File: src/rtl/watch_pkg.sv
// Shared stopwatch types and default field moduli.
package watch_pkg;

    typedef enum logic [1:0] {
        IDLE  = 2'd0,
        RUN   = 2'd1,
        PAUSE = 2'd2
    } sw_state_t;

    localparam int unsigned MSEC_MAX_D = 1000;
    localparam int unsigned SEC_MAX_D  = 60;
    localparam int unsigned MIN_MAX_D  = 60;
    localparam int unsigned HOUR_MAX_D = 24;

endpackage

File: src/rtl/tick_mod_counter.sv
// Modulo-N tick counter with synchronous clear and ripple carry.
//  clk       : system clock
//  reset     : asynchronous active-low reset
//  tick_in   : count enable (one clk wide)
//  clear     : synchronous clear, overrides tick_in
//  count     : registered count, 0..N-1
//  carry_out : combinational, high when tick_in arrives at count N-1
module tick_mod_counter #(
    parameter int unsigned N = 10
) (
    input  logic                   clk,
    input  logic                   reset,
    input  logic                   tick_in,
    input  logic                   clear,
    output logic [$clog2(N)-1:0]   count,
    output logic                   carry_out
);

    localparam int unsigned CW = $clog2(N);
    localparam logic [CW-1:0] LAST = CW'(N - 1);

    logic at_last;
    assign at_last   = (count == LAST);
    assign carry_out = tick_in & at_last;

    // Count register: clear has priority, wrap to zero after LAST.
    always_ff @(posedge clk or negedge reset) begin
        if (!reset) begin
            count <= '0;
        end else if (clear) begin
            count <= '0;
        end else if (tick_in) begin
            count <= at_last ? '0 : count + CW'(1);
        end
    end

endmodule

File: src/rtl/stopwatch_time_counter.sv
// Stopwatch timebase: run/pause/clear FSM gating a hour:min:sec:msec cascade.
//  clk       : system clock
//  reset     : asynchronous active-low reset
//  clk_msec  : 1 ms tick, one clk wide
//  btn_run   : run/pause toggle pulse
//  btn_clear : clear request pulse (acts only in PAUSE)
//  msec/sec/min/hour : elapsed time fields
//  running   : high while in RUN
//  rollover  : one-clk pulse when the full count wraps to zero
module stopwatch_time_counter
    import watch_pkg::*;
#(
    parameter int unsigned MSEC_MAX = MSEC_MAX_D,
    parameter int unsigned SEC_MAX  = SEC_MAX_D,
    parameter int unsigned MIN_MAX  = MIN_MAX_D,
    parameter int unsigned HOUR_MAX = HOUR_MAX_D
) (
    input  logic                          clk,
    input  logic                          reset,
    input  logic                          clk_msec,
    input  logic                          btn_run,
    input  logic                          btn_clear,
    output logic [$clog2(MSEC_MAX)-1:0]   msec,
    output logic [$clog2(SEC_MAX)-1:0]    sec,
    output logic [$clog2(MIN_MAX)-1:0]    min,
    output logic [$clog2(HOUR_MAX)-1:0]   hour,
    output logic                          running,
    output logic                          rollover
);

    sw_state_t state;
    sw_state_t state_next;

    logic run_tick;
    logic clear_req;
    logic msec_carry;
    logic sec_carry;
    logic min_carry;
    logic hour_carry;

    // Gating uses the registered state, so the pausing cycle still counts
    // and the starting/resuming cycle does not.
    assign run_tick  = clk_msec & (state == RUN);
    assign clear_req = btn_clear & (state == PAUSE);

    // State, running flag and rollover pulse registers.
    always_ff @(posedge clk or negedge reset) begin
        if (!reset) begin
            state    <= IDLE;
            running  <= 1'b0;
            rollover <= 1'b0;
        end else begin
            state    <= state_next;
            running  <= (state_next == RUN);
            rollover <= hour_carry;
        end
    end

    // Next-state logic; clear beats run in PAUSE.
    always_comb begin
        state_next = state;
        case (state)
            IDLE:    if (btn_run) state_next = RUN;
            RUN:     if (btn_run) state_next = PAUSE;
            PAUSE: begin
                if (btn_clear)    state_next = IDLE;
                else if (btn_run) state_next = RUN;
            end
            default: state_next = IDLE;
        endcase
    end

    tick_mod_counter #(.N(MSEC_MAX)) u_msec (
        .clk       (clk),
        .reset     (reset),
        .tick_in   (run_tick),
        .clear     (clear_req),
        .count     (msec),
        .carry_out (msec_carry)
    );

    tick_mod_counter #(.N(SEC_MAX)) u_sec (
        .clk       (clk),
        .reset     (reset),
        .tick_in   (msec_carry),
        .clear     (clear_req),
        .count     (sec),
        .carry_out (sec_carry)
    );

    tick_mod_counter #(.N(MIN_MAX)) u_min (
        .clk       (clk),
        .reset     (reset),
        .tick_in   (sec_carry),
        .clear     (clear_req),
        .count     (min),
        .carry_out (min_carry)
    );

    tick_mod_counter #(.N(HOUR_MAX)) u_hour (
        .clk       (clk),
        .reset     (reset),
        .tick_in   (min_carry),
        .clear     (clear_req),
        .count     (hour),
        .carry_out (hour_carry)
    );

endmodule
File: config.mk
export PLATFORM = asap7
export DESIGN_NAME = stopwatch_time_counter
export DESIGN_NICKNAME = d
export VERILOG_FILES = /design/src/rtl/watch_pkg.sv /design/src/rtl/tick_mod_counter.sv /design/src/rtl/stopwatch_time_counter.sv
export SDC_FILE = /design/constraint.sdc
export NUM_CORES = 1
export LEC_CHECK = 0
export BUFFER_PORTS_ARGS = -buffer_cell BUFx2_ASAP7_75t_R
export CAP_MARGIN = 20
export CORE_UTILIZATION = 40
export CORNER = BC
export DETAILED_ROUTE_END_ITERATION = 8
export GPL_ROUTABILITY_DRIVEN = 1
export GPL_TIMING_DRIVEN = 0
export PLACE_DENSITY_LB_ADDON = 0.05
export SYNTH_ARGS = -nofsm -noshare
export SYNTH_HDL_FRONTEND = slang
export SYNTH_HIERARCHICAL = 1
export SYNTH_MINIMUM_KEEP_SIZE = 0
export SYNTH_SLANG_ARGS = --single-unit
File: constraint.sdc
# times in ps, capacitances in fF
create_clock -name clk -period 1020 [get_ports clk]
set_input_delay 204 -clock clk [delete_from_list [all_inputs] [get_ports clk]]
set_output_delay 204 -clock clk [all_outputs]
set_load 2 [all_outputs]
; After elaboration in Yosys (flattened, before gate mapping)
; Cells that the tools add are included.
[classes]
n_mul = 0
eq_ne = 7
bitwise_logic = 6
n_lt_le_gt_ge = 0
n_reduce_logical = 5
addsub = 4
shifts = 0
div = 0
mux = 16
[ops]
columns = op, n
row1 = 6-bit two-way mux, 6
row2 = 10-bit two-way mux, 3
row3 = 5-bit two-way mux, 3
row4 = "6-bit by 1-bit adder with 6-bit output, second input constant", 2
row5 = "6-bit == test, second input constant", 2
row6 = "10-bit by 1-bit adder with 10-bit output, second input constant", 1
row7 = "10-bit == test, second input constant", 1
row8 = 2-bit nonzero test, 4
row9 = 1-bit AND, 6
row10 = 2-bit two-way mux, 3
row11 = 2-bit one-hot mux with 3 select lines, 1
row12 = "5-bit by 1-bit adder with 5-bit output, second input constant", 1
row13 = "5-bit == test, second input constant", 1
row14 = "2-bit by 1-bit == test with 1-bit output, second input constant", 2
row15 = "2-bit == test, second input constant", 1
row16 = 2-bit logical NOT, 1
[totals]
rom_bits = 0
ff_bits = 31
wordCells = 45
out_inout_bits = 29
inputBits = 5
ram_bits = 0
latch_bits = 0
n_memories = 0

; Depth between registers and ports, before layout
[logic_depth]
depth_word = 7
depth_mapped = 16
ltp_nobuf = 16

; Modules after synthesis
; The synthesis kept the hierarchy.
[modules_own_cells]
columns = mod, area_per_inst_um2, n_inst, cells_each
row1 = tick_mod_counter (u_min ...), 5.074, 2, 39
row2 = tick_mod_counter (u_msec), 8.529, 1, 61
row3 = tick_mod_counter (u_hour), 4.564, 1, 31
row4 = stopwatch_time_counter, 2.129, 1, 16

; Worst setup path before layout
; No wires, ideal clock.
[synth_path]
kind = input -> register
start = input port clk_msec
end = register u_hour.count[4]
t_required_ps = 1005.3
arrival_time_ps = 498.8
setup_time_ps = 14.7
path_stages = 14
n_path_buf = 0
setup_slack_ps = 506.5
path_cell_list = AND3x1 > INVx1 > OR2x2 > NOR2x1 > INVx2 > OR3x2 > OR5x1 > INVx1 > INVx2 > OR3x2 > OR5x1 > INVx1 > AND5x2 > OA21x2
[synth_via]
elab_chain_len = 5
[synth_lines]
columns = element, line
row1 = from (decl), stopwatch_time_counter.sv:20  ; input logic clk_msec,
row2 = 1-bit AND, stopwatch_time_counter.sv:43  ; assign run_tick = clk_msec & (state == RUN);
row3 = 1-bit AND, tick_mod_counter.sv:24  ; assign carry_out = tick_in & at_last;
row4 = named net msec_carry, stopwatch_time_counter.sv:36  ; logic msec_carry;
row5 = 1-bit AND, tick_mod_counter.sv:24
row6 = named net sec_carry, stopwatch_time_counter.sv:37  ; logic sec_carry;
row7 = 1-bit AND, tick_mod_counter.sv:24
row8 = named net min_carry, stopwatch_time_counter.sv:38  ; logic min_carry;
row9 = 2-bit nonzero test (no source line), -
row10 = to (signal assigned), tick_mod_counter.sv:33  ; count <= at_last ? '0 : count + CW'(1);
row11 = to (decl), tick_mod_counter.sv:15  ; output logic [$clog2(N)-1:0] count,
; The timed path passes the listed nets, and every way through them passes these cells.
; A chain may end at the register's enable or synchronous reset.

; Final worst setup path
[layout_path]
start = input port clk_msec
end = register u_hour.count[3]
[layout_via]
elab_chain_len = 5
[layout_lines]
columns = element, line
row1 = 1-bit AND, stopwatch_time_counter.sv:43
row2 = named net run_tick, stopwatch_time_counter.sv:34  ; logic run_tick;
row3 = 1-bit AND, tick_mod_counter.sv:24
row4 = named net msec_carry, stopwatch_time_counter.sv:36
row5 = 1-bit AND, tick_mod_counter.sv:24
row6 = named net sec_carry, stopwatch_time_counter.sv:37
row7 = 1-bit AND, tick_mod_counter.sv:24
row8 = named net min_carry, stopwatch_time_counter.sv:38
row9 = 2-bit nonzero test (no source line), -
; The timed path passes the listed nets, and every way through them passes these cells.

==> out/results.ini <==
[synth]
yosysSeqAreaShare=0.448
synth.distinct_cells=30
ys_ff_latch=30
syn_inst=186
yosysTopAreaCell=DFFASRHQNx1
synth_flop_cell=DFFASRHQNx1
yosysWarnings=36
syn_avg_cell_area_sq_um=0.136
netlist_area_sq_um=25.4
async_flop_share=1.00
synthAdderAreaFrac=0
synthSimpleGateAreaFrac=0.278
synth_top_area_frac=0.448
synth_compound_area_frac=0.134
synth_xor_area_frac=0.0511
synth_comb_area_leader=simple AND/OR/NAND/NOR gates
synth_area_leaders=DFFASRHQNx1 45%, INVx1 6.0%, OA21x2 4.4%, XNOR2x2 4.4%, AND3x1 3.8%

[power_and_ir_drop]
total_power_uw=139
cellPowerDensity_mw_per_mm2=4430
leakage_uw=0.0158
peakVddDrop_uv=775

[clocking]
cts-root-buf=BUFx2
htree_num_levels=2
clkTransAtPathRegs_ps=21
tritoncts=built
clock_latency_ps=36
holdBufCountCts=0
cts_setup_buffers=0
clockBufferDepth=2
numCtsBuffers=5
clock-sinks=30
cts_resized=0

[worst_setup_path]
end_kind=flop
crit_slowest_cell=OR5x1
cp_common_cell=INVx1
cp.arrival_ps=540
critPathBufInv=7
crit_chain=BUFx2, AND3x1, INVx1, OR2x2, NOR2x1, INVx2, OR3x2, OR5x1, INVx1, INVx2, OR3x2, OR5x1, INVx1, INVx1, OR3x1, AO21x2
path_max_fanout=7
cpLargestDelayFamily=simple AND/OR/NAND/NOR gates
max_stage_delay_ps=34
crit_type=in2reg
cp.required_ps=1053
startpoint_type=primary input

[timing]
setup_violations=0
hold_viol=0
grt_setup_unrepaired=no
max_freq_ghz=1.97
relSlewSlack=0.685
final.setup.tns_ps=0
layout_worst_path_cycle_share=0.497
setup_ws_ps=513
finalMaxSlewViolations=0
worst_pin_slew_ps=101
fin_crit_ps=507
skew_ps=3.20

[route]
ant_nets=0
wl_um=441
wl_per_cell_um=1.42
route.detailed.drc=0
firstDrtPassIters=2
viasPerCell=5.96
drt_iter0_drc=58
vias=1847

[floorplan]
pin_count=34
row_count=29
start_util=0.411
die_h_um=9.96
dieArea_sq_um=99.3
core_sq_um=61.7
die_width_um=9.96

[global_route]
grt_pass1_wl_um=734
grt_start_max_net_pins=31
overflow=0
track_usage=0.0571
grt_pass1_vias=1683

[cells_and_area]
layout_common_cells=39 x BUFx2, 35 x INVx1, 30 x DFFASRHQNx1, 30 x TIEHIx1
drive_above_1_share=0.369
layout_commonest_cell=BUFx2
fin_util=0.509
fin_nets=256
fill_cells=354
syn_to_final_growth_pct=23.8
diodes=0
layout.cells.non_filler=310

[placed_design]
io_buffers=33
dp_cells=302
gp_congestion=0.528
dpl.hpwl_um=328
pre_cts_slack_ps=474

[worst_hold_path]
hold_class=reg2reg

[status]
status=completed

[run]
cap_violations=0

## flip-flops by register name, indices dropped and copies added (netlist names)
| register | cells |
|---|---|
| state | 2 |
| u_msec/count | 10 |
| rollover | 1 |
| u_sec/count | 6 |
| u_min/count | 6 |
| u_hour/count | 5 |
## path summary, 6_finish.rpt
| check | startpoint | endpoint | slack [ps] | cells past startpoint |
|---|---|---|---|---|
| worst min-delay path | u_min/count[2] | u_min/count[4] | 52 | 2 |
| worst max register to register | state[0] | u_hour/count[3] | 621 | 16 |
| worst max-delay path | clk_msec | u_hour/count[3] | 513 | 16 |
| worst min register to register | u_min/count[2] | u_min/count[4] | 52 | 2 |
| max in group asynchronous | reset | u_msec/count[0] | 817 | 1 |
| min in group asynchronous | reset | u_hour/count[1] | 179 | 1 |
## cell usage after synthesis (all sizes together), types with 5 or more instances
cell        n
OR3        14
TIEHI       5
INV        43
AND3       13
OR5         8
XNOR2       8
OR4         6
AO21       10
NOR2        7
DFFASRHQN  30
OA21       11
AND2       12
## worst reg2reg max path: stages (launching register included)
cell,delay (ps)
DFFASRHQNx1,55
INVx3,13
AND3x1,29
INVx1,15
OR2x2,23
NOR2x1,17
INVx2,8
OR3x2,31
OR5x1,34
INVx1,15
INVx2,8
OR3x2,31
OR5x1,35
INVx1,22
INVx1,17
OR3x1,26
AO21x2,19
## per-layer routing
metal / up-vias / GRT usage / wire length (um)
M5: 0 / 0.0201 / 18
M2: 1017 / 0.124 / 179
M1: 714 / - / -
M7: - / 0 / 0
M3: 93 / 0.112 / 207
M4: 23 / 0.0234 / 35
M6: 0 / 0 / 0
## cells by family after synthesis
kind of cell           count (synthesis)
AO/OA/AOI/OAI                         30
XOR/XNOR                               8
buffers and inverters                 43
flip-flops                            30
other                                  5
AND/OR/NAND/NOR                       70
## stage by stage
step           area (sq um)  hold WS [ps]
2_1_floorplan          26.5          49.5
3_3_place_gp           30.6          52.0
3_5_place_dp           30.6          51.9
4_1_cts                31.4          52.0
5_1_grt                31.4          53.9
6_report               31.4          52.1
## power by group
part / internal (uW) / leakage (uW) / total (uW) / switching [uW]
logic: 24.7 / 0.0121 / 49.3 / 24.6
clock network: 18.8 / 0.000641 / 34.1 / 15.3
registers: 43.2 / 0.00309 / 55.8 / 12.6
## cell type report
class,count,area (sq um),area share
clock buffer,8,0.846,0.0269
inverter,43,2.04,0.0650
multi-input combinational,108,11.7,0.374
sequential,30,11.4,0.362
tap,58,1.69,0.0539
tie,30,1.31,0.0418
timing repair buffer,33,2.41,0.0766
(Power assumes the default switching activity.)
